The PDK used here is IHP SG13G2 with a modified .lib file: the timing, capacitance and power values were changed, while the .lef, .gds and wire RC files are unchanged. All results below are for the modified .lib, and differ from what the original PDK gives.

File: src/rtl/uart_rx_ctrl_pkg.sv
// ============================================================================
// Module      : uart_rx_pkg
// Description : Shared state encoding and constants for the UART RX sequencer.
// Revision    : 1.0 - initial release
// ============================================================================
`default_nettype none

package uart_rx_pkg;

  localparam int c_data_width  = 8;
  localparam int c_prescale_8  = 8;
  localparam int c_prescale_16 = 16;
  localparam int c_prescale_32 = 32;

  typedef enum logic [2:0] {
    RX_IDLE   = 3'd0,
    RX_START  = 3'd1,
    RX_DATA   = 3'd2,
    RX_PARITY = 3'd3,
    RX_STOP   = 3'd4
  } rx_state_t;

  function automatic bit prescale_is_legal(input int prescale);
    return (prescale == c_prescale_8) || (prescale == c_prescale_16) ||
           (prescale == c_prescale_32);
  endfunction

endpackage

`default_nettype wire

File: src/rtl/uart_rx_ctrl_if.sv
// ============================================================================
// Module      : uart_rx_ctrl_if
// Description : Line, checker and enable signals between the RX sequencer
//               and the RX datapath.
// Revision    : 1.0 - initial release
// ============================================================================
`default_nettype none

interface uart_rx_ctrl_if #(
  parameter int PRESCALE_W = 6
) ();

  logic                  RX_IN;
  logic                  PAR_EN;
  logic [PRESCALE_W-1:0] Prescale;
  logic                  start_error;
  logic                  par_error;
  logic                  stop_error;

  logic [PRESCALE_W-1:0] edge_cnt;
  logic [3:0]            bit_cnt;
  logic                  data_samp_EN;
  logic                  start_check_EN;
  logic                  par_check_EN;
  logic                  stop_check_EN;
  logic                  deser_EN;
  logic                  data_valid;
  logic                  rx_error;

  // Sequencer side
  modport master (
    input  RX_IN, PAR_EN, Prescale, start_error, par_error, stop_error,
    output edge_cnt, bit_cnt, data_samp_EN, start_check_EN, par_check_EN,
           stop_check_EN, deser_EN, data_valid, rx_error
  );

  // Datapath / line side
  modport slave (
    output RX_IN, PAR_EN, Prescale, start_error, par_error, stop_error,
    input  edge_cnt, bit_cnt, data_samp_EN, start_check_EN, par_check_EN,
           stop_check_EN, deser_EN, data_valid, rx_error
  );

endinterface

`default_nettype wire

File: src/rtl/uart_rx_ctrl_edge_bit_counter.sv
// ============================================================================
// Module      : edge_bit_counter
// Description : Oversample (edge) and data-bit counters with bit-end flag.
// Revision    : 1.0 - initial release
// ============================================================================
`default_nettype none

module edge_bit_counter #(
  parameter int DATA_WIDTH = 8,
  parameter int PRESCALE_W = 6
) (
  input  wire logic                  CLK,
  input  wire logic                  Reset,
  input  wire logic                  enable,
  input  wire logic                  bit_inc_en,
  input  wire logic                  clear,
  input  wire logic [PRESCALE_W-1:0] Prescale,
  output logic      [PRESCALE_W-1:0] edge_cnt,
  output logic      [3:0]            bit_cnt,
  output logic                       bit_end
);

  localparam logic [3:0] c_bit_last = 4'(DATA_WIDTH - 1);

  logic [PRESCALE_W-1:0] w_edge_last;

  assign w_edge_last = Prescale - PRESCALE_W'(1);
  assign bit_end     = enable && (edge_cnt == w_edge_last);

  always_ff @(posedge CLK) begin
    if (Reset || clear) begin
      edge_cnt <= '0;
      bit_cnt  <= '0;
    end else if (enable) begin
      if (bit_end) begin
        edge_cnt <= '0;
        if (bit_inc_en) begin
          bit_cnt <= (bit_cnt == c_bit_last) ? 4'd0 : bit_cnt + 4'd1;
        end
      end else begin
        edge_cnt <= edge_cnt + PRESCALE_W'(1);
      end
    end
  end

endmodule

`default_nettype wire

File: src/rtl/uart_rx_ctrl.sv
// ============================================================================
// Module      : uart_rx_ctrl
// Description : UART RX sequencer - frame FSM, checker/deserializer enables
//               and good/bad frame result pulses.
// Revision    : 1.0 - initial release
// ============================================================================
`default_nettype none

module uart_rx_ctrl
  import uart_rx_pkg::*;
#(
  parameter int DATA_WIDTH = c_data_width,
  parameter int PRESCALE_W = 6
) (
  input  wire logic       CLK,
  input  wire logic       Reset,
  uart_rx_ctrl_if.master  bus
);

  localparam logic [3:0] c_bit_last = 4'(DATA_WIDTH - 1);

  rx_state_t r_state;
  rx_state_t w_next_state;

  logic [PRESCALE_W-1:0] w_edge_cnt;
  logic [3:0]            w_bit_cnt;
  logic                  w_bit_end;
  logic [PRESCALE_W-1:0] w_pre_check_pt;
  logic                  w_pre_check;
  logic                  w_frame_start;

  logic w_samp_nxt, w_start_chk_nxt, w_par_chk_nxt, w_stop_chk_nxt, w_deser_nxt;
  logic w_valid_nxt, w_err_nxt;

  logic r_par_en_q, r_par_fail;
  logic r_data_samp_EN, r_start_check_EN, r_par_check_EN, r_stop_check_EN;
  logic r_deser_EN, r_data_valid, r_rx_error;

  edge_bit_counter #(
    .DATA_WIDTH (DATA_WIDTH),
    .PRESCALE_W (PRESCALE_W)
  ) u_counter (
    .CLK        (CLK),
    .Reset      (Reset),
    .enable     (r_state != RX_IDLE),
    .bit_inc_en (r_state == RX_DATA),
    .clear      (r_state == RX_IDLE),
    .Prescale   (bus.Prescale),
    .edge_cnt   (w_edge_cnt),
    .bit_cnt    (w_bit_cnt),
    .bit_end    (w_bit_end)
  );

  // Enables are registered, so decode one cycle ahead of the check point H+2.
  assign w_pre_check_pt = (bus.Prescale >> 1) + PRESCALE_W'(1);
  assign w_pre_check    = (w_edge_cnt == w_pre_check_pt);

  always_comb begin
    w_next_state = r_state;
    case (r_state)
      RX_IDLE:   if (!bus.RX_IN) w_next_state = RX_START;
      RX_START:  if (w_bit_end) w_next_state = bus.start_error ? RX_IDLE : RX_DATA;
      RX_DATA:   if (w_bit_end && (w_bit_cnt == c_bit_last))
                   w_next_state = r_par_en_q ? RX_PARITY : RX_STOP;
      RX_PARITY: if (w_bit_end) w_next_state = RX_STOP;
      RX_STOP:   if (w_bit_end) w_next_state = bus.RX_IN ? RX_IDLE : RX_START;
      default:   w_next_state = RX_IDLE;
    endcase

    w_frame_start   = (w_next_state == RX_START) &&
                      ((r_state == RX_IDLE) || (r_state == RX_STOP));
    w_samp_nxt      = (w_next_state != RX_IDLE);
    w_start_chk_nxt = (r_state == RX_START)  && w_pre_check;
    w_deser_nxt     = (r_state == RX_DATA)   && w_pre_check;
    w_par_chk_nxt   = (r_state == RX_PARITY) && w_pre_check;
    w_stop_chk_nxt  = (r_state == RX_STOP)   && w_pre_check;
    w_valid_nxt     = (r_state == RX_STOP) && w_bit_end && !bus.stop_error && !r_par_fail;
    w_err_nxt       = (r_state == RX_STOP) && w_bit_end && (bus.stop_error || r_par_fail);
  end

  always_ff @(posedge CLK) begin
    if (Reset) begin
      r_state <= RX_IDLE;
    end else begin
      r_state <= w_next_state;
    end
  end

  always_ff @(posedge CLK) begin
    if (Reset) begin
      r_par_en_q       <= 1'b0;
      r_par_fail       <= 1'b0;
      r_data_samp_EN   <= 1'b0;
      r_start_check_EN <= 1'b0;
      r_par_check_EN   <= 1'b0;
      r_stop_check_EN  <= 1'b0;
      r_deser_EN       <= 1'b0;
      r_data_valid     <= 1'b0;
      r_rx_error       <= 1'b0;
    end else begin
      r_data_samp_EN   <= w_samp_nxt;
      r_start_check_EN <= w_start_chk_nxt;
      r_par_check_EN   <= w_par_chk_nxt;
      r_stop_check_EN  <= w_stop_chk_nxt;
      r_deser_EN       <= w_deser_nxt;
      r_data_valid     <= w_valid_nxt;
      r_rx_error       <= w_err_nxt;
      if (w_frame_start) begin
        r_par_en_q <= bus.PAR_EN;
      end
      if ((r_state == RX_PARITY) && w_bit_end) begin
        r_par_fail <= bus.par_error;
      end else if ((r_state == RX_STOP) && (w_next_state != RX_STOP)) begin
        r_par_fail <= 1'b0;
      end
    end
  end

  assign bus.edge_cnt       = w_edge_cnt;
  assign bus.bit_cnt        = w_bit_cnt;
  assign bus.data_samp_EN   = r_data_samp_EN;
  assign bus.start_check_EN = r_start_check_EN;
  assign bus.par_check_EN   = r_par_check_EN;
  assign bus.stop_check_EN  = r_stop_check_EN;
  assign bus.deser_EN       = r_deser_EN;
  assign bus.data_valid     = r_data_valid;
  assign bus.rx_error       = r_rx_error;

endmodule

`default_nettype wire

File: src/flat_wrapper.sv
// flat-port wrapper written by rule: the top's interface ports become plain ports
module uart_rx_ctrl_flat import uart_rx_pkg::*;
#(
  parameter int DATA_WIDTH = c_data_width,
  parameter int PRESCALE_W = 6
)
  (CLK, Reset, bus_RX_IN, bus_PAR_EN, bus_Prescale, bus_start_error, bus_par_error, bus_stop_error, bus_edge_cnt, bus_bit_cnt, bus_data_samp_EN, bus_start_check_EN, bus_par_check_EN, bus_stop_check_EN, bus_deser_EN, bus_data_valid, bus_rx_error);
  uart_rx_ctrl_if #(.PRESCALE_W(PRESCALE_W)) bus_i ();
  input  wire logic CLK;
  input  wire logic Reset;
  input wire logic [$bits(bus_i.RX_IN)-1:0] bus_RX_IN;
  input wire logic [$bits(bus_i.PAR_EN)-1:0] bus_PAR_EN;
  input wire logic [$bits(bus_i.Prescale)-1:0] bus_Prescale;
  input wire logic [$bits(bus_i.start_error)-1:0] bus_start_error;
  input wire logic [$bits(bus_i.par_error)-1:0] bus_par_error;
  input wire logic [$bits(bus_i.stop_error)-1:0] bus_stop_error;
  output wire logic [$bits(bus_i.edge_cnt)-1:0] bus_edge_cnt;
  output wire logic [$bits(bus_i.bit_cnt)-1:0] bus_bit_cnt;
  output wire logic [$bits(bus_i.data_samp_EN)-1:0] bus_data_samp_EN;
  output wire logic [$bits(bus_i.start_check_EN)-1:0] bus_start_check_EN;
  output wire logic [$bits(bus_i.par_check_EN)-1:0] bus_par_check_EN;
  output wire logic [$bits(bus_i.stop_check_EN)-1:0] bus_stop_check_EN;
  output wire logic [$bits(bus_i.deser_EN)-1:0] bus_deser_EN;
  output wire logic [$bits(bus_i.data_valid)-1:0] bus_data_valid;
  output wire logic [$bits(bus_i.rx_error)-1:0] bus_rx_error;
  assign bus_i.RX_IN = bus_RX_IN;
  assign bus_i.PAR_EN = bus_PAR_EN;
  assign bus_i.Prescale = bus_Prescale;
  assign bus_i.start_error = bus_start_error;
  assign bus_i.par_error = bus_par_error;
  assign bus_i.stop_error = bus_stop_error;
  assign bus_edge_cnt = bus_i.edge_cnt;
  assign bus_bit_cnt = bus_i.bit_cnt;
  assign bus_data_samp_EN = bus_i.data_samp_EN;
  assign bus_start_check_EN = bus_i.start_check_EN;
  assign bus_par_check_EN = bus_i.par_check_EN;
  assign bus_stop_check_EN = bus_i.stop_check_EN;
  assign bus_deser_EN = bus_i.deser_EN;
  assign bus_data_valid = bus_i.data_valid;
  assign bus_rx_error = bus_i.rx_error;
  uart_rx_ctrl #(.DATA_WIDTH(DATA_WIDTH), .PRESCALE_W(PRESCALE_W)) u_core (.CLK(CLK), .Reset(Reset), .bus(bus_i));
endmodule
File: config.mk
export PLATFORM = ihp-sg13g2
export DESIGN_NAME = uart_rx_ctrl_flat
export DESIGN_NICKNAME = d
export VERILOG_FILES = /design/src/rtl/uart_rx_ctrl_pkg.sv /design/src/rtl/uart_rx_ctrl_if.sv /design/src/rtl/uart_rx_ctrl_edge_bit_counter.sv /design/src/rtl/uart_rx_ctrl.sv /design/src/flat_wrapper.sv
export SDC_FILE = /design/constraint.sdc
export NUM_CORES = 1
export LEC_CHECK = 0
export BUFFER_PORTS_ARGS = -buffer_cell sg13g2_buf_1
export CAP_MARGIN = 10
export CELL_PAD_IN_SITES_DETAIL_PLACEMENT = 1
export CELL_PAD_IN_SITES_GLOBAL_PLACEMENT = 2
export CORE_ASPECT_RATIO = 0.75
export CORE_MARGIN = 22
export CORE_UTILIZATION = 35
export CTS_BUF_LIST = sg13g2_buf_16
export CTS_CLUSTER_SIZE = 4
export DETAILED_ROUTE_END_ITERATION = 12
export LIB_FILES = /design/modified/sg13g2_stdcell_typ_1p20V_25C.lib
export PLACE_DENSITY = 0.86
export SLEW_MARGIN = 25
export SYNTH_ARGS = -nofsm -noshare
export SYNTH_HDL_FRONTEND = slang
export SYNTH_SLANG_ARGS = --single-unit
File: constraint.sdc
create_clock -name CLK -period 1.6 [get_ports CLK]
set_input_delay 0.48 -clock CLK [delete_from_list [all_inputs] [get_ports CLK]]
set_output_delay 0.48 -clock CLK [all_outputs]
set_load 0.01 [all_outputs]
File: ihp-sg13g2_excerpts/config.mk
# Excerpt of ihp-sg13g2/config.mk
# The design's config.mk overrides what is set with ?=.
export DONT_USE_CELLS += \
sg13g2_lgcp_1 \
sg13g2_sighold \
sg13g2_slgcp_1 \
sg13g2_dfrbp_2
export IO_PLACER_V ?= Metal2
export IO_PLACER_H ?= Metal3
export MIN_ROUTING_LAYER    ?= Metal2
export MAX_ROUTING_LAYER    ?= Metal5
File: ihp-sg13g2_excerpts/tech.lef
# Excerpt of ihp-sg13g2/lef/sg13g2_tech.lef
LAYER Metal2
  TYPE ROUTING ;
  DIRECTION VERTICAL ;
  PITCH 0.48 ;
  WIDTH 0.20 ;
END Metal2
LAYER Metal3
  TYPE ROUTING ;
  DIRECTION HORIZONTAL ;
  PITCH 0.42 ;
  WIDTH 0.20 ;
END Metal3
LAYER Metal4
  TYPE ROUTING ;
  DIRECTION VERTICAL ;
  PITCH 0.48 ;
  WIDTH 0.20 ;
END Metal4
LAYER Metal5
  TYPE ROUTING ;
  DIRECTION HORIZONTAL ;
  PITCH 0.42 ;
  WIDTH 0.20 ;
END Metal5
# Excerpt of ihp-sg13g2/lef/sg13g2_stdcell.lef
SITE CoreSite
  CLASS CORE ;
  SIZE 0.48 BY 3.78 ;
END CoreSite
File: ihp-sg13g2_excerpts/setRC.tcl
# Excerpt of ihp-sg13g2/setRC.tcl
# kohm/um and pF/um, for estimates until the routed wires are extracted.
set_layer_rc -layer Metal2 -resistance 2.53519E-03 -capacitance 1.69121E-04
set_layer_rc -layer Metal3 -resistance 1.54329E-03 -capacitance 1.82832E-04
set_layer_rc -layer Metal4 -resistance 6.31424E-04 -capacitance 1.66454E-04
set_layer_rc -layer Metal5 -resistance 6.84051E-04 -capacitance 8.57431E-05
set_wire_rc -signal -resistance 2.07259E-03 -capacitance 1.73072E-04
set_wire_rc -clock -resistance 2.48603E-03 -capacitance 1.44812E-04
File: ihp-sg13g2_excerpts/modified/cells.lib
/* modified .lib (not the original values) */
/* An excerpt, not the whole library; the values are the modified ones that the flow read. Cells:
   for some kinds of gate, the type with the most total area after synthesis of run 1. It also
   covers part of the worst setup path after layout of run 1. Delay tables are given for some arcs
   of that path, cut to the rows and columns near its slews and loads. Where several tables fit an
   arc's edges, the slowest sets its delay; tables that set no delay on this path are left out. The
   other tables are samples, cut to their first index points. Other cells, attributes and tables are
   omitted. */
/* /design/modified/sg13g2_stdcell_typ_1p20V_25C.lib (modified) */
library (sg13g2_stdcell_typ_1p20V_25C) {
  delay_model : table_lookup;
  capacitive_load_unit (1,pf);
  leakage_power_unit : "1pW";
  time_unit : "1ns";
  voltage_unit : "1V";
  input_threshold_pct_fall : 50;
  input_threshold_pct_rise : 50;
  nom_voltage : 1.2;
  output_threshold_pct_fall : 50;
  output_threshold_pct_rise : 50;
  slew_lower_threshold_pct_fall : 20;
  slew_lower_threshold_pct_rise : 20;
  slew_upper_threshold_pct_fall : 80;
  slew_upper_threshold_pct_rise : 80;
  power_lut_template (POWER_7x7ds1) {
    variable_1 : input_transition_time;
    variable_2 : total_output_net_capacitance;
  }
  lu_table_template (TIMING_DELAY_7x7ds1) {
    variable_1 : input_net_transition;
    variable_2 : total_output_net_capacitance;
  }
  power_lut_template (passive_POWER_7x1ds1) {
    variable_1 : input_transition_time;
  }
  cell (sg13g2_a21oi_1) {
    area : 9.072;
    cell_leakage_power : 93.8711;
    pin (Y) {
      direction : "output";
      function : "!((A1*A2)+B1)";
      timing () {
        related_pin : "A1";
        timing_sense : negative_unate;
        timing_type : combinational;
        cell_fall (TIMING_DELAY_7x7ds1) {
          index_1 ("0.0186, 0.0966, 0.174");
          index_2 ("0.001, 0.0234, 0.039");
          values ( \
            "0.0232974, 0.0792234, 0.116999", \
            "0.0404932, 0.104009, 0.142126", \
            "0.0512511, 0.125809, 0.166046" \
          );
        }
      }
    }
    pin (A1) {
      direction : "input";
      capacitance : 0.00349615;
    }
    pin (A2) {
      direction : "input";
      capacitance : 0.00353741;
    }
    pin (B1) {
      direction : "input";
      capacitance : 0.00333882;
    }
  }
  cell (sg13g2_and3_1) {
    area : 12.7008;
    cell_leakage_power : 192.127;
    pin (X) {
      direction : "output";
      function : "(A*B*C)";
      timing () {
        related_pin : "A";
        timing_sense : positive_unate;
        timing_type : combinational;
        cell_rise (TIMING_DELAY_7x7ds1) {
          index_1 ("0.0186, 0.0966, 0.174");
          index_2 ("0.001, 0.0234, 0.039");
          values ( \
            "0.0881024, 0.162198, 0.205282", \
            "0.119266, 0.193862, 0.237228", \
            "0.141952, 0.218052, 0.261439" \
          );
        }
      }
    }
    pin (A) {
      direction : "input";
      capacitance : 0.00243429;
    }
    pin (B) {
      direction : "input";
      capacitance : 0.00241383;
    }
    pin (C) {
      direction : "input";
      capacitance : 0.00242158;
    }
  }
  cell (sg13g2_buf_2) {
    area : 9.072;
    pin (X) {
      direction : "output";
      function : "A";
      timing () {
        related_pin : "A";
        timing_sense : positive_unate;
        timing_type : combinational;
        cell_rise (TIMING_DELAY_7x7ds1) {
          index_1 ("0.0186, 0.0966, 0.174");
          index_2 ("0.001, 0.0468, 0.078");
          values ( \
            "0.0448546, 0.100962, 0.135974", \
            "0.0748067, 0.131778, 0.166752", \
            "0.0941864, 0.152343, 0.18737" \
          );
        }
      }
    }
    pin (A) {
      direction : "input";
      capacitance : 0.00267165;
    }
  }
  cell (sg13g2_buf_8) {
    area : 23.5872;
    cell_leakage_power : 768.886;
    pin (X) {
      direction : "output";
      function : "A";
    }
    pin (A) {
      direction : "input";
      capacitance : 0.0087371;
    }
  }
  cell (sg13g2_dfrbpq_1) {
    area : 48.9888;
    cell_leakage_power : 648.355;
    pin (Q) {
      direction : "output";
      function : "IQ";
      timing () {
        related_pin : "CLK";
        timing_sense : non_unate;
        timing_type : rising_edge;
        cell_rise (TIMING_DELAY_7x7ds1) {
          index_1 ("0.0186, 0.0966, 0.174");
          index_2 ("0.001, 0.0234, 0.039");
          values ( \
            "0.0984766, 0.13958, 0.166869", \
            "0.122146, 0.163612, 0.190974", \
            "0.138318, 0.179707, 0.207063" \
          );
        }
      }
    }
    pin (CLK) {
      direction : "input";
      capacitance : 0.00321283;
      internal_power () {
        rise_power (passive_POWER_7x1ds1) {
          index_1 ("0.0186, 0.0966");
          values ( \
            "0.0183377, 0.0176964" \
          );
        }
      }
    }
    pin (D) {
      direction : "input";
      capacitance : 0.00164676;
    }
    pin (RESET_B) {
      direction : "input";
      capacitance : 0.00590053;
    }
    ff (IQ,IQN) {
      clear : "RESET_B'";
      clocked_on : "CLK";
      next_state : "D";
    }
  }
  cell (sg13g2_inv_1) {
    area : 5.4432;
    cell_leakage_power : 47.2524;
    pin (Y) {
      direction : "output";
      function : "!(A)";
      timing () {
        related_pin : "A";
        timing_sense : negative_unate;
        timing_type : combinational;
        cell_rise (TIMING_DELAY_7x7ds1) {
          index_1 ("0.0186, 0.0966, 0.174");
          index_2 ("0.001, 0.0234, 0.039");
          values ( \
            "0.0133671, 0.055183, 0.0832891", \
            "0.0258917, 0.0827964, 0.112022", \
            "0.0321485, 0.10467, 0.137304" \
          );
        }
      }
    }
    pin (A) {
      direction : "input";
      capacitance : 0.00321154;
    }
  }
  cell (sg13g2_mux2_1) {
    area : 18.144;
    cell_leakage_power : 197.071;
    pin (X) {
      direction : "output";
      function : "(!S*A0)+(S*A1)";
      timing () {
        related_pin : "S";
        timing_sense : negative_unate;
        timing_type : combinational;
        when : "(A0 * !A1)";
        cell_fall (TIMING_DELAY_7x7ds1) {
          index_1 ("0.0186, 0.0966, 0.174");
          index_2 ("0.001, 0.0234");
          values ( \
            "0.146923, 0.216965", \
            "0.182312, 0.252277", \
            "0.204862, 0.274702" \
          );
        }
      }
    }
    pin (A0) {
      direction : "input";
      capacitance : 0.00222444;
    }
    pin (A1) {
      direction : "input";
      capacitance : 0.00230769;
    }
    pin (S) {
      direction : "input";
      capacitance : 0.00404025;
    }
  }
  cell (sg13g2_nand2b_1) {
    area : 9.072;
    pin (Y) {
      direction : "output";
      function : "!(!A_N*B)";
      timing () {
        related_pin : "A_N";
        timing_sense : positive_unate;
        timing_type : combinational;
        cell_fall (TIMING_DELAY_7x7ds1) {
          index_1 ("0.0186, 0.0966");
          index_2 ("0.001, 0.0234");
          values ( \
            "0.0457347, 0.115841", \
            "0.0692464, 0.139786" \
          );
        }
      }
    }
    pin (A_N) {
      direction : "input";
      capacitance : 0.00192827;
    }
    pin (B) {
      direction : "input";
      capacitance : 0.00260182;
    }
  }
  cell (sg13g2_nand4_1) {
    area : 10.8864;
    cell_leakage_power : 79.6675;
    pin (Y) {
      direction : "output";
      function : "!(A*B*C*D)";
    }
    pin (A) {
      direction : "input";
      capacitance : 0.00246909;
    }
    pin (B) {
      direction : "input";
      capacitance : 0.00258889;
    }
    pin (C) {
      direction : "input";
      capacitance : 0.002605;
    }
    pin (D) {
      direction : "input";
      capacitance : 0.00257943;
    }
  }
  cell (sg13g2_nor2_1) {
    area : 7.2576;
    cell_leakage_power : 73.8019;
    pin (Y) {
      direction : "output";
      function : "!(A+B)";
      internal_power () {
        related_pin : "B";
        rise_power (POWER_7x7ds1) {
          index_1 ("0.0186, 0.0966");
          index_2 ("0.001, 0.0234, 0.039");
          values ( \
            "0.00311319, 0.00369548, 0.00369898", \
            "0.00299693, 0.00334247, 0.00339197" \
          );
        }
      }
    }
    pin (A) {
      direction : "input";
      capacitance : 0.00322312;
    }
    pin (B) {
      direction : "input";
      capacitance : 0.0030942;
    }
  }
  cell (sg13g2_nor4_1) {
    area : 10.8864;
    pin (Y) {
      direction : "output";
      function : "!(A+B+C+D)";
      timing () {
        related_pin : "C";
        timing_sense : negative_unate;
        timing_type : combinational;
        cell_rise (TIMING_DELAY_7x7ds1) {
          index_1 ("0.0186, 0.0966, 0.174");
          index_2 ("0.001, 0.0234");
          values ( \
            "0.0595552, 0.222374", \
            "0.0741553, 0.238136", \
            "0.0845137, 0.253069" \
          );
        }
      }
    }
    pin (A) {
      direction : "input";
      capacitance : 0.00316595;
    }
    pin (B) {
      direction : "input";
      capacitance : 0.00318318;
    }
    pin (C) {
      direction : "input";
      capacitance : 0.00315067;
    }
    pin (D) {
      direction : "input";
      capacitance : 0.00300255;
    }
  }
  cell (sg13g2_o21ai_1) {
    area : 9.072;
    cell_leakage_power : 126.64;
    pin (Y) {
      direction : "output";
      function : "!((A1+A2)*B1)";
      timing () {
        related_pin : "A1";
        timing_sense : negative_unate;
        timing_type : combinational;
        cell_rise (TIMING_DELAY_7x7ds1) {
          index_1 ("0.0186, 0.0966");
          index_2 ("0.001, 0.0234");
          values ( \
            "0.0621626, 0.207973", \
            "0.0886739, 0.23811" \
          );
        }
      }
    }
    pin (A1) {
      direction : "input";
      capacitance : 0.00313554;
    }
    pin (A2) {
      direction : "input";
      capacitance : 0.00310676;
    }
    pin (B1) {
      direction : "input";
      capacitance : 0.00298496;
    }
  }
  cell (sg13g2_or2_1) {
    area : 9.072;
    cell_leakage_power : 97.6607;
    pin (X) {
      direction : "output";
      function : "(A+B)";
      timing () {
        related_pin : "A";
        timing_sense : positive_unate;
        timing_type : combinational;
        cell_rise (TIMING_DELAY_7x7ds1) {
          index_1 ("0.0186, 0.0966");
          index_2 ("0.001, 0.0234");
          values ( \
            "0.0563667, 0.122341", \
            "0.0935304, 0.160028" \
          );
        }
      }
    }
    pin (A) {
      direction : "input";
      capacitance : 0.00241938;
    }
    pin (B) {
      direction : "input";
      capacitance : 0.00225118;
    }
  }
  cell (sg13g2_tiehi) {
    area : 7.2576;
    cell_leakage_power : 65.034;
    pin (L_HI) {
      direction : "output";
      function : "1";
    }
  }
  cell (sg13g2_xnor2_1) {
    area : 14.5152;
    cell_leakage_power : 118.808;
    pin (Y) {
      direction : "output";
      function : "!(A^B)";
      timing () {
        related_pin : "B";
        timing_sense : non_unate;
        timing_type : combinational;
        cell_rise (TIMING_DELAY_7x7ds1) {
          index_1 ("0.0186, 0.0966");
          index_2 ("0.001, 0.0234");
          values ( \
            "0.0485542, 0.185616", \
            "0.0777023, 0.22271" \
          );
        }
      }
      internal_power () {
        related_pin : "B";
        rise_power (POWER_7x7ds1) {
          index_1 ("0.0186, 0.0966, 0.174");
          index_2 ("0.001, 0.0234");
          values ( \
            "0.0137616, 0.0137044", \
            "0.0131782, 0.013451", \
            "0.0131879, 0.0134751" \
          );
        }
      }
    }
    pin (A) {
      direction : "input";
      capacitance : 0.00460987;
    }
    pin (B) {
      direction : "input";
      capacitance : 0.00417241;
    }
  }
}
# results with the modified .lib
# Yosys cells after proc, flatten, opt, wreduce, memory -nomap -nowiden
# Cells that the tools add are included.
# word_totals
ff_bits,22
in_bits,13
output_inout_bits,17
elab_cells,61
# op_classes
addsub,4
eq_ne,9
mux,13
n_reduce_logical,23
# op_table
operator,count
$mux 3,6
$pmux 3 s5,1
$logic_and 1x1->1,13
$eq 6x6->1,2
$add 5x1->6 const B,1
$add 6x1->6 const B,1
$eq 3x1->1 const B,2
$eq 3x2->1 const B,2
$mux 6,1
$reduce_bool 3->1,2
$sub 6x1->6 const B,1
$add 4x1->4 const B,1
$eq 4x3->1 const B,1
$mux 4,1
$eq 3x3->1 const B,1
$logic_not 3->1,1
$logic_or 1x1->1,3
$mux 1,3
$ne 3x3->1 const B,1
$reduce_and 3->1,1
$logic_not 1->1,2
$mux 2,1
$reduce_bool 2->1,1

# Depth between registers and ports, before layout
# Gate-level depths: netlist of run 1.
# logic_depth
depth_word,10
mapped_depth,10
ltp_nobuf,7

# Modules after synthesis
# Synthesis of run 1 repeated with hierarchy kept, for this count alone.
# hier_totals
cells_unflattened,163
area_unflattened_um2,2462.1
# modules_own_cells
module,n_inst,cells_each,area_each_um2,seq_area_each_um2
uart_rx_ctrl,1,91,1340.8,587.9
edge_bit_counter,1,72,1121.3,489.9

# Worst setup path after synthesis of run 1
# No wires, ideal clock.
# synth_path
path_kind,input-to-reg
from,input bus_Prescale[1]
to,register u_core.r_par_en_q
setup_ns,0.074
arrival_time_ns,1.263
t_required_ns,1.526
setup_slack_ns,0.262
stages,9
n_path_buf,2
path_cell_list,buf_8 or3_1 mux2_1 nand2b_1 a221oi_1 buf_4 o21ai_1 mux2_1 nor2b_1
# synth_via
elab_chain_len,8
elab_cells_between_ends,11
classes_between,1 x add/sub; 2 x eq/ne; 5 x mux; 3 x reduce/logical
# synth_rtl
element,line_no,rtl
"start, declared",flat_wrapper.sv:13,input wire logic [$bits(bus_i.Prescale)-1:0] bus_Prescale;
$sub 6x1->6 (*),uart_rx_ctrl_edge_bit_counter.sv:27,assign w_edge_last = Prescale - PRESCALE_W'(1);
$eq 6x6->1 (*),uart_rx_ctrl_edge_bit_counter.sv:28,assign bit_end = enable && (edge_cnt == w_edge_last);
$logic_and 1x1->1 (*),uart_rx_ctrl_edge_bit_counter.sv:28,
$logic_and 1x1->1,uart_rx_ctrl.sv:63,RX_DATA: if (w_bit_end && (w_bit_cnt == c_bit_last))
$mux 3,uart_rx_ctrl.sv:63,
$pmux 3 s5 (*),uart_rx_ctrl.sv:60,case (r_state)
$eq 3x1->1 (*),uart_rx_ctrl.sv:70,w_frame_start = (w_next_state == RX_START) &&
$logic_and 1x1->1 (*),uart_rx_ctrl.sv:70,
"end signal, assigned",uart_rx_ctrl.sv:109,r_par_en_q <= bus.PAR_EN;
"end, declared",uart_rx_ctrl.sv:35,"logic r_par_en_q, r_par_fail;"
# Mark *: on every way between the ends. The rest lies on a longest branch, timed or not.
# A chain may end at the register's enable or synchronous reset.

# Worst setup path after layout of run 1
# layout_path
from,input bus_Prescale[3]
to,register u_core.r_par_fail
# layout_via
elab_chain_len,9
elab_cells_between_ends,14
classes_between,1 x add/sub; 2 x eq/ne; 6 x mux; 5 x reduce/logical
# layout_rtl
element,line_no,rtl
$sub 6x1->6 (*),uart_rx_ctrl_edge_bit_counter.sv:27,
$eq 6x6->1 (*),uart_rx_ctrl_edge_bit_counter.sv:28,
$logic_and 1x1->1 (*),uart_rx_ctrl_edge_bit_counter.sv:28,
$logic_and 1x1->1,uart_rx_ctrl.sv:63,
$mux 3,uart_rx_ctrl.sv:63,
$pmux 3 s5,uart_rx_ctrl.sv:60,
$ne 3x3->1,uart_rx_ctrl.sv:113,end else if ((r_state == RX_STOP) && (w_next_state != RX_STOP)) begin
$logic_and 1x1->1,uart_rx_ctrl.sv:113,
$reduce_bool 2->1 (no source line),-,
"end signal, assigned",uart_rx_ctrl.sv:112,r_par_fail <= bus.par_error;
"end, declared",uart_rx_ctrl.sv:35,
# Marks and branches as above.

# Use of the excerpt's cells after synthesis of run 1
# synth_cell_usage
cell,count,area_um2
dfrbpq_1,22,1077.8
nor2_1,24,174.2
xnor2_1,9,130.6
o21ai_1,10,90.7
a21oi_1,8,72.6
nand4_1,6,65.3
inv_1,10,54.4
mux2_1,3,54.4
nand2b_1,3,27.2
or2_1,3,27.2
and3_1,2,25.4
buf_8,1,23.6
nor4_1,2,21.8
buf_2,1,9.1
tiehi,1,7.3
other types (15),50,526.0
total,155,2387.6

# Worst setup path after layout of run 1, arc by arc
# Extracted parasitics: loads include the wires, and delays are computed at the effective capacitance, not at the whole load.
# layout_launch
path_kind,input-to-reg
input_arrival_ns,0.4800
# layout_path_arcs
cell,pins,edge_in_out,input_wire_delay_ns,in_slew_ns,load_cap_pF,cell_delay_ns,t_out_ns
buf_1,A to X,rise to rise,0.0000,0.0001,0.0253,0.0900,0.5700
xnor2_1,B to Y,rise to rise,0.0003,0.0873,0.0111,0.1390,0.7093
mux2_1,S to X,rise to fall,0.0001,0.1269,0.0047,0.2026,0.9120
nand2b_1,A_N to Y,fall to fall,0.0000,0.0424,0.0048,0.0648,0.9768
a221oi_1,B1 to Y,fall to rise,0.0000,0.0342,0.0047,0.0792,1.0560
buf_2,A to X,rise to rise,0.0000,0.0754,0.0303,0.1026,1.1587
buf_1,A to X,rise to rise,0.0006,0.0576,0.0330,0.1270,1.2863
buf_1,A to X,rise to rise,0.0003,0.1120,0.0117,0.0950,1.3817
a21oi_1,A1 to Y,rise to fall,0.0001,0.0463,0.0065,0.0438,1.4256
nor4_1,C to Y,fall to rise,0.0001,0.0353,0.0060,0.0988,1.5244
# layout_capture
arrival_time_ns,1.5245
t_required_ns,1.6183
setup_slack_ns,0.0938

# results with the modified .lib
==> flow_summary.json, run 1 <==
{
  "status": "finished clean",
  "dr_total_vias": 1172,
  "min_to": "u_core.bus.data_valid",
  "worstHoldPathCells": 1,
  "vdd_ir_drop_max_uv": 5630,
  "insertedDiodeCount": 0,
  "synth.lib_cells_used.distinct": 30,
  "criticalPathCategory": "in2reg",
  "slew_of_the_pin_with_the_lowest_slew_margin_ns": 0.175,
  "metal3RoutedLength_um": 2100,
  "drive_gt1_share_pct": 3.27,
  "route.final.wire_length_um": 4970,
  "r2r_start": "u_core.u_counter.edge_cnt[3]",
  "first_global_vias": 1267,
  "synth.yosys.seq_area_share_pct": 45.1,
  "cts_hold_repair.buffers": 0,
  "clock_latency_reported_for_the_late_side_of_the_worst_skew_pair_ns": 0.11,
  "clockBufferDepth": 2,
  "rr_endpoint": "u_core.r_par_fail",
  "max_freq_mhz": 664,
  "timing.final.crit_period_ns": 1.51,
  "final_clock_skew_ns": 0.000584,
  "hold_path_class": "reg2reg",
  "min_from": "u_core.r_par_fail",
  "power.static_leakage_nw": 230,
  "synthCells": 155,
  "critical_path_arrival_ns": 1.52,
  "dieHeight_um": 116,
  "yosys-top-cells-area": "dfrbpq_1 (45%), nor2_1 (7.3%), xnor2_1 (5.5%), xor2_1 (4.9%), nor3_1 (4.6%)",
  "final_antenna_net_count": 0,
  "worst-r2r-cell-count": 9,
  "synth-warning-count": 1,
  "design.die.area_mm2": 0.0161,
  "combinational_family_with_the_most_area_after_synthesis": "simple AND/OR/NAND/NOR gates",
  "cts.sinks": 22,
  "pin_count_of_the_biggest_net_entering_global_routing": 9,
  "unrepaired_setup_endpoints_after_global_routing": "false",
  "post_synth_and_or_nand_nor_area_fraction_pct": 27.0,
  "fin_hold_ws_ns": 0.179,
  "top_library_cells_by_usage_in_the_layout_fill_and_taps_aside": "buf_1 (36), nor2_1 (24), dfrbpq_1 (22), tiehi (22)",
  "synthesized_area_fraction_occupied_by_ao_oa_aoi_and_oai_cells_pct": 9.80,
  "tap_cells": 0,
  "final_min_period_over_clock_period_pct": 94.1,
  "syn_to_final_growth_pct": 24.8,
  "design.final.nets": 227,
  "final_gp_congestion": 0.501,
  "synth_largest_area_cell": "dfrbpq_1",
  "final_design_area_no_fill_mm2": 0.00298,
  "detailed_place_hpwl_um": 4190,
  "timing.final.hold_violations": 0,
  "overflow": 0,
  "h-tree-depth": 2,
  "finalSetupViolCount": 0,
  "cts_tree": "done",
  "path_clk_slew_ns": 0.02,
  "ios": 30,
  "critPathCaptureType": "flop",
  "dr.pass1.iters": 4,
  "remaining_drc_errors": 0,
  "place_area_mm2": 0.00274,
  "placeableCoreArea_mm2": 0.00647,
  "netlist_area_mm2": 0.00239,
  "routed_via_density": 5.48,
  "required_ns": 1.62,
  "initial_utilization_pct": 36.9,
  "startpoint_class": "input pin",
  "finalMaxSlewViolations": 0,
  "yosys.area_share.xor_xnor_pct": 10.3,
  "io_buffers": 29,
  "maxUsedRoutingLayer": "Metal4",
  "synth_seq_cells": 22,
  "timing.reg2reg.setup_slack_ns": 0.43,
  "global_route_wire_length_before_repair_um": 7910,
  "cap_violations": 0,
  "timing.max_slew.rel_slack_pct": 93.0,
  "tritoncts.num_buffers": 5,
  "num_rows": 18,
  "worstPathMaxFanout": 8,
  "synth_mux_area_share_pct": 2.28,
  "fanout_violations": 0,
  "mostFrequentLayoutCell": "buf_1",
  "grtUsageTotal_pct": 4.35,
  "wl_per_cell_um": 23.2,
  "root_buffer_selected_by_cts": "buf_16",
  "wl_metal2_um": 2810,
  "power_density_mw_per_mm2": 686,
  "drtIter0Drc": 29,
  "antenna_found_initial": 0,
  "yosys.area.top_type_share_pct": 45.1,
  "avg_cell_area_syn_um2": 15.4,
  "post_cts.repair.setup_buffers": 0,
  "chipWidth_um": 139,
  "metal4_length_um": 54,
  "post_cts_resized": 0
}
[worst max-delay path: stages]
cell,delay (ns)
buf_1,0.09
xnor2_1,0.14
mux2_1,0.20
nand2b_1,0.06
a221oi_1,0.08
buf_2,0.10
buf_1,0.13
buf_1,0.10
a21oi_1,0.04
nor4_1,0.10
[sequential cells by signal, indices dropped and copies added (netlist names)]
register / flops
u_core.bus.data_samp_EN: 1
u_core.u_counter.bit_cnt: 4
u_core.bus.rx_error: 1
u_core.bus.data_valid: 1
u_core.bus.start_check_EN: 1
u_core.r_state: 3
u_core.u_counter.edge_cnt: 6
u_core.bus.deser_EN: 1
u_core.bus.par_check_EN: 1
u_core.bus.stop_check_EN: 1
u_core.r_par_fail: 1
u_core.r_par_en_q: 1
[per-stage QoR]
| step | power (mW) | TNS, ns | util, % | std cells | worst slack (ns) |
|---|---|---|---|---|---|
| after floorplan | 1.33 | 0 | - | 176 | 0.262 |
| after global placement | 1.35 | 0 | 42.4 | 207 | 0.109 |
| after detailed placement | 1.35 | -0.0117 | 42.4 | 207 | -0.0117 |
| after CTS | 2.05 | 0 | 46.1 | 214 | 0.0996 |
| after global routing | 2.09 | 0 | 46.1 | 214 | 0.00136 |
| final | 2.04 | 0 | 46.1 | 214 | 0.0938 |
[kinds of logic (layout without fill, tap and decap cells)]
kind of cell    count (synthesis)  after routing
flops                          22             22
buf+inv                        16             54
xor+xnor                       17             17
mux                             3              3
other cells                     1             22
simple gates                   72             72
compound gates                 24             24
[cells in the mapped netlist (all sizes together)]
cell type	instances
nor2	24
dfrbpq	22
nor3	12
inv	10
o21ai	10
xnor2	9
a21oi	8
xor2	8
nand2	7
buf	6
nand4	6
nand3	5
a22oi	4
mux2	3
nand2b	3
nor2b	3
nor4	3
or2	3
and3	2
a21o	1
a221oi	1
and2	1
and4	1
nand3b	1
or3	1
tiehi	1
[final cells by class]
cell class                 count  area, µm²
timing repair buffer          37        270
clock inverter                 2       10.9
multi-input combinational    116       1180
inverter                      10       54.4
tie                           22        160
sequential                    22       1080
clock buffer                   5        227
fill                         473       3490
[where the power goes]
part / internal, mW / switching (mW) / total (mW)
Clock: 0.510 / 0.187 / 0.697
Sequential: 1.25 / 0.00465 / 1.26
Combinational: 0.0400 / 0.0477 / 0.0877
Total: 1.80 / 0.239 / 2.04
[layer usage]
metal   global-route usage (%)  vias up
Metal5                       0        -
Metal4                       0        0
Metal3                    6.79       15
Metal2                    11.1      514
Metal1                       -      643
[worst max path at each step]
stage                     slack (ns)  depth (start not counted)             from           endpoint
after floorplan                 0.26                          9  bus_Prescale[1]  u_core.r_par_en_q
after global placement          0.11                         10  bus_Prescale[3]  u_core.r_par_fail
after detailed placement       -0.01                         10  bus_Prescale[3]  u_core.r_par_fail
after CTS                        0.1                         10  bus_Prescale[3]  u_core.r_par_fail
after global routing           0.001                         10  bus_Prescale[3]  u_core.r_par_fail
final                           0.09                         10  bus_Prescale[3]  u_core.r_par_fail
No activity file was read; power rests on OpenSTA's default activity.
==> run 2, diff against run 1 <==
- CORE_MARGIN: 22 -> 18
- SYNTH_HIERARCHICAL: unset -> 1
# results with the modified .lib
==> run 2 against run 1 <==
Compared with the run above:
- clock skew rose by 0.0014 ns
- routed wire length rose by 7.2%
- worst setup slack lost 0.015 ns
- core utilization grew 2.1 points
- fmax shrank 1.0%
- register-to-register slack lost 0.06 ns
- synthesized area up 3.1%
- highest routed layer unchanged
==> flow_summary.json, run 2 <==
{
  "chipWidth_um": 133,
  "timing.critical_path.mode_cell": "buf_1",
  "final-instance-count-excl-fill": 234,
  "dp.cells": 226,
  "synth_seq_cells": 22,
  "worstHoldPathCells": 1,
  "pin_count_of_the_biggest_net_entering_global_routing": 9,
  "synth-warning-count": 5,
  "wl_metal2_um": 2810,
  "detailed_place_hpwl_um": 4440,
  "design.final.nets": 247,
  "path_clk_slew_ns": 0.02,
  "mostFrequentLayoutCell": "buf_1",
  "io_buffers": 29,
  "cp.buffers_inverters": 3,
  "overflow": 0,
  "h-tree-depth": 2,
  "max_freq_mhz": 657,
  "slew_of_the_pin_with_the_lowest_slew_margin_ns": 0.159,
  "power.static_leakage_nw": 221,
  "criticalPathCategory": "in2reg",
  "remaining_drc_errors": 0,
  "nFillCells": 492,
  "netlist_area_mm2": 0.00246,
  "metal3RoutedLength_um": 2440,
  "avg_cell_area_syn_um2": 15.1,
  "r2r_start": "u_core/u_counter/edge_cnt[5]",
  "grt_most_used_layer": "Metal2",
  "largest_register": "u_core/u_counter/edge_cnt",
  "status": "finished clean",
  "hold_path_class": "reg2reg",
  "first_global_vias": 1404,
  "num_rows": 18,
  "worstPathMaxFanout": 5,
  "critPathCaptureType": "flop",
  "synth_largest_area_cell": "dfrbpq_1",
  "pre_cts_ws_ns": -0.0224,
  "synth_ff_type": "dfrbpq_1",
  "unrepaired_setup_endpoints_after_global_routing": "false",
  "timing.final.crit_period_ns": 1.52,
  "clock_latency_reported_for_the_late_side_of_the_worst_skew_pair_ns": 0.11,
  "initial_utilization_pct": 37.5,
  "worst-r2r-cell-count": 9,
  "layout_top_registers": "u_core/u_counter/edge_cnt (6), u_core/u_counter/bit_cnt (4), u_core/r_state (3)",
  "vdd_ir_drop_max_uv": 6910,
  "syn_to_final_growth_pct": 28.4,
  "rr_endpoint": "u_core/bus.data_samp_EN",
  "timing.final.hold_violations": 0,
  "cts.sinks": 22,
  "fanout_violations": 0,
  "synthCells": 163,
  "synth.yosys.seq_area_share_pct": 43.8,
  "yosys-top-cells-area": "dfrbpq_1 (44%), nor4_1 (5.7%), nor2_1 (5.6%), xnor2_1 (4.1%), xor2_1 (4.1%)",
  "cap_violations": 0,
  "wl_per_cell_um": 22.8,
  "grtUsageTotal_pct": 5.39,
  "startpoint_class": "input pin",
  "metal2_usage_pct": 13.4,
  "dr.pass1.iters": 4,
  "chain_of_cells_forming_the_critical_path": "buf_1 -> xnor2_1 -> buf_1 -> nor4_1 -> a221oi_1 -> nor3_1 -> buf_1 -> nor2b_1 -> or4_1 -> a21oi_1 -> or4_1",
  "synth.lib_cells_used.distinct": 27,
  "cts_tree": "done",
  "final_antenna_net_count": 0,
  "drtIter0Drc": 94,
  "required_ns": 1.63,
  "final_clock_skew_ns": 0.00195,
  "metal4_length_um": 81,
  "global_route_wire_length_before_repair_um": 8790,
  "antenna_found_initial": 0,
  "routed_via_density": 5.64,
  "top_library_cells_by_usage_in_the_layout_fill_and_taps_aside": "buf_1 (47), dfrbpq_1 (22), tiehi (22)",
  "most_common_cell_in_the_synthesized_netlist": "dfrbpq_1",
  "timing.max_slew.rel_slack_pct": 93.7,
  "yosys.area.top_type_share_pct": 43.8,
  "drive_gt1_share_pct": 2.99,
  "min_from": "u_core/r_par_fail",
  "grt_util_metal4_pct": 0,
  "min_to": "u_core/bus.data_valid",
  "dieHeight_um": 109,
  "design.die.area_mm2": 0.0144,
  "groute.layer.metal3.usage_pct": 8.67,
  "tap_cells": 0,
  "root_buffer_selected_by_cts": "buf_16",
  "route.final.wire_length_um": 5320,
  "power_density_mw_per_mm2": 646,
  "final_min_period_over_clock_period_pct": 95.1,
  "crit_path_top_delay_cell": "or4_1",
  "final_gp_congestion": 0.475,
  "fin_hold_ws_ns": 0.181,
  "insertedDiodeCount": 0,
  "dr_total_vias": 1320,
  "timing.reg2reg.setup_slack_ns": 0.37,
  "finalSetupViolCount": 0,
  "ios": 30,
  "worst_path_largest_cell_delay_ns": 0.19,
  "clockBufferDepth": 2,
  "placeableCoreArea_mm2": 0.00656,
  "finalWorstSetupSlack_ns": 0.0785,
  "timing.critical_path.max_delay_family": "simple AND/OR/NAND/NOR gates",
  "critical_path_arrival_ns": 1.55,
  "finalMaxSlewViolations": 0,
  "largest_register_ff_count": 6,
  "tritoncts.num_buffers": 5,
  "synth_common_cells": "dfrbpq_1 (22), nor2_1 (19), nand2_1 (13), nor4_1 (13), inv_1 (11)"
}
[run 2: cell count changes in the layout (fill, tap and decap cells not counted), moves of 4 or more]
cell / previous run / this run
and2_1: 1 / 5
buf_1: 36 / 47
nand2_1: 7 / 13
nand2b_1: 3 / 9
nand4_1: 6 / 2
nor2_1: 24 / 19
nor4_1: 2 / 13
o21ai_1: 10 / 3
[run 2: cells by family (layout without fill, tap and decap cells)]
family                    Yosys count  in the layout  share of synthesized area [%]
other                               2             22                          0.590
muxes                               1              1                          0.737
and+or+nand+nor                    94             94                           36.4
DFF                                22             22                           43.8
xor gates and xnor gates           14             14                           8.25
AOI/OAI and AO/OA                  16             16                           6.85
buffers and inverters              14             65                           3.39
[run 2: through the flow]
step / setup TNS, ns / util, % / instance area (µm²) / total power, mW
floorplan: 0 / - / 2610 / 1.32
global placement: 0 / 44.4 / 2920 / 1.35
detailed placement: -0.0381 / 44.4 / 2920 / 1.36
CTS: 0 / 48.1 / 3160 / 2.05
global route: 0 / 48.2 / 3160 / 2.09
finish: 0 / 48.2 / 3160 / 2.04
[run 2: timing repair]
| item | CTS | global route |
|---|---|---|
| endpoints found under the setup margin | 0 | 1 |
| endpoints found under the hold margin | 0 | 0 |
| setup buffers | 0 | 1 |
| gates resized for setup | 0 | 0 |
| hold buffers | 0 | 0 |
[run 2: layer usage]
metal | share of wire (%) | vias to the layer above
Metal1 | - | 707
Metal2 | 53 | 593
Metal3 | 46 | 20
Metal4 | 1.5 | 0
Metal5 | 0 | -
[run 2: layout make-up]
cell class	count	area [µm²]	share of cell area (%)
timing repair buffer	47	341	10.8
tie	22	160	5.05
clock inverter	2	10.9	0.344
clock buffer	5	227	7.17
inverter	11	59.9	1.89
multi-input combinational	125	1290	40.7
sequential	22	1080	34.1
[run 2: worst max-delay path by stage]
stage / startpoint / to / slack [ns] / depth (start not counted)
final: bus_Prescale[2] / u_core/bus.data_samp_EN / 0.08 / 11
after CTS: bus_Prescale[2] / u_core/r_par_en_q / 0.09 / 10
after global routing: bus_Prescale[1] / u_core/bus.data_samp_EN / 0.01 / 10
after detailed placement: bus_Prescale[2] / u_core/r_par_en_q / -0.02 / 10
after global placement: bus_Prescale[1] / u_core/bus.data_samp_EN / 0.05 / 10
after floorplan: bus_Prescale[2] / u_core/bus.data_samp_EN / 0.08 / 8
[run 2: worst reg2reg max path: cells and delay by family (launching register included)]
kind	cells	stage delay [ns]
xor+xnor	1	0.18
flops	1	0.16
buf+inv	1	0.13
simple gates	5	0.58
compound gates	2	0.11
[run 2: power by group]
group / internal [mW] / total, mW / switching [mW]
clock network: 0.510 / 0.691 / 0.181
registers: 1.26 / 1.26 / 0.00508
logic: 0.0404 / 0.0910 / 0.0506
==> run 3, diff against run 2 <==
- MAX_ROUTING_LAYER: unset -> Metal4
# results with the modified .lib
==> run 3 against run 2 <==
Compared with the run above:
- clock power hardly changed
- register-to-register slack is essentially flat
- non-clock buffer count did not move
- worst setup slack lost 0.00095 ns
- critical path type unchanged
- largest cell class unchanged
==> flow_summary.json, run 3 (synthesis gave the netlist of run 2 again) <==
{
  "insertedDiodeCount": 0,
  "timing.critical_path.mode_cell": "buf_1",
  "power.static_leakage_nw": 221,
  "final_clock_skew_ns": 0.00201,
  "dr_total_vias": 1311,
  "root_buffer_selected_by_cts": "buf_16",
  "path_clk_slew_ns": 0.02,
  "tap_cells": 0,
  "routed_via_density": 5.60,
  "wl_per_cell_um": 22.8,
  "mostFrequentLayoutCell": "buf_1",
  "criticalPathCategory": "in2reg",
  "crit_path_top_delay_cell": "or4_1",
  "critPathCaptureType": "flop",
  "post_cts.repair.setup_buffers": 0,
  "power_density_mw_per_mm2": 645,
  "design.die.area_mm2": 0.0144,
  "drtIter0Drc": 88,
  "clockBufferDepth": 2,
  "hold_path_class": "reg2reg",
  "antenna_found_initial": 0,
  "critical_path_arrival_ns": 1.56,
  "pin_count_of_the_biggest_net_entering_global_routing": 9,
  "placeableCoreArea_mm2": 0.00656,
  "drive_gt1_share_pct": 2.99,
  "chain_of_cells_forming_the_critical_path": "buf_1 -> xnor2_1 -> buf_1 -> nor4_1 -> a221oi_1 -> nor3_1 -> buf_1 -> nor2b_1 -> or4_1 -> a21oi_1 -> or4_1",
  "max_freq_mhz": 657,
  "status": "finished clean",
  "vdd_ir_drop_max_uv": 6910,
  "worstPathMaxFanout": 5,
  "final_design_area_no_fill_mm2": 0.00316,
  "initial_utilization_pct": 37.5,
  "startpoint_class": "input pin",
  "tritoncts.num_buffers": 5,
  "clock_latency_reported_for_the_late_side_of_the_worst_skew_pair_ns": 0.11,
  "metal3RoutedLength_um": 2440,
  "timing.final.crit_period_ns": 1.52,
  "cts_tree": "done",
  "timing.final.hold_violations": 0,
  "worst_path_largest_cell_delay_ns": 0.18,
  "detailed_place_hpwl_um": 4440,
  "grtUsageTotal_pct": 7.51,
  "design.final.nets": 247,
  "final_antenna_net_count": 0,
  "dr.pass1.iters": 4,
  "top_library_cells_by_usage_in_the_layout_fill_and_taps_aside": "buf_1 (47), dfrbpq_1 (22), tiehi (22)",
  "io_buffers": 29,
  "metal4_length_um": 109,
  "wl_metal2_um": 2780,
  "cts.sinks": 22,
  "dieHeight_um": 109,
  "chipWidth_um": 133,
  "timing.max_slew.rel_slack_pct": 93.7,
  "final_gp_congestion": 0.591,
  "finalMaxSlewViolations": 0,
  "cts_hold_repair.buffers": 0,
  "slew_of_the_pin_with_the_lowest_slew_margin_ns": 0.158,
  "overflow": 0,
  "final_min_period_over_clock_period_pct": 95.2,
  "syn_to_final_growth_pct": 28.4,
  "global_route_wire_length_before_repair_um": 8830,
  "route.final.wire_length_um": 5340,
  "post_cts_resized": 0,
  "largest_register": "u_core/u_counter/edge_cnt",
  "pre_cts_ws_ns": -0.0224,
  "fin_hold_ws_ns": 0.181,
  "cap_violations": 0,
  "place_area_mm2": 0.00292,
  "first_global_vias": 1405,
  "num_rows": 18,
  "ios": 30,
  "finalWorstSetupSlack_ns": 0.0775,
  "timing.critical_path.max_delay_family": "simple AND/OR/NAND/NOR gates",
  "util_after_layout_pct": 48.2,
  "largest_register_ff_count": 6,
  "h-tree-depth": 2,
  "cp.buffers_inverters": 3,
  "unrepaired_setup_endpoints_after_global_routing": "false",
  "remaining_drc_errors": 0,
  "fanout_violations": 0,
  "required_ns": 1.63,
  "fin_total_pwr_mw": 2.04,
  "finalSetupViolCount": 0,
  "layout_top_registers": "u_core/u_counter/edge_cnt (6), u_core/u_counter/bit_cnt (4), u_core/r_state (3)"
}
## run 3: cell counts in the layout (fill, tap and decap cells not counted)
Identical to the previous run, type by type.
## run 3: final timing paths
| check | start | endpoint | slack [ns] | cells after the start |
|---|---|---|---|---|
| max | bus_Prescale[2] | u_core/bus.data_samp_EN | 0.08 | 11 |
| min reg2reg | u_core/r_par_fail | u_core/bus.data_valid | 0.18 | 1 |
| max reg2reg | u_core/u_counter/edge_cnt[5] | u_core/bus.data_samp_EN | 0.36 | 9 |
| min | u_core/r_par_fail | u_core/bus.data_valid | 0.18 | 1 |
## run 3: per-layer routing
layer,vias up,GRT usage (%),share of wire (%)
Metal4,0,0,2.0
Metal5,-,-,0
Metal2,581,13.5,52
Metal3,23,8.67,46
Metal1,707,-,-
## run 3: per-stage QoR
step                std cells  TNS, ns
finish                    234        0
global route              234        0
CTS                       233        0
detailed placement        226  -0.0381
global placement          226        0
floorplan                 183        0
## run 3: cell type report
| type | count | area, µm² |
|---|---|---|
| clock buffers | 5 | 227 |
| clock inverters | 2 | 10.9 |
| fillers | 492 | 3400 |
| inverters | 11 | 59.9 |
| multi-input cells | 125 | 1290 |
| flip-flops and latches | 22 | 1080 |
| tie cells | 22 | 160 |
| repair buffers | 47 | 341 |
## run 3: where the power goes
part	switching [mW]	internal, mW
sequential	0.00493	1.26
clock	0.180	0.510
combinational	0.0506	0.0404
total	0.235	1.81
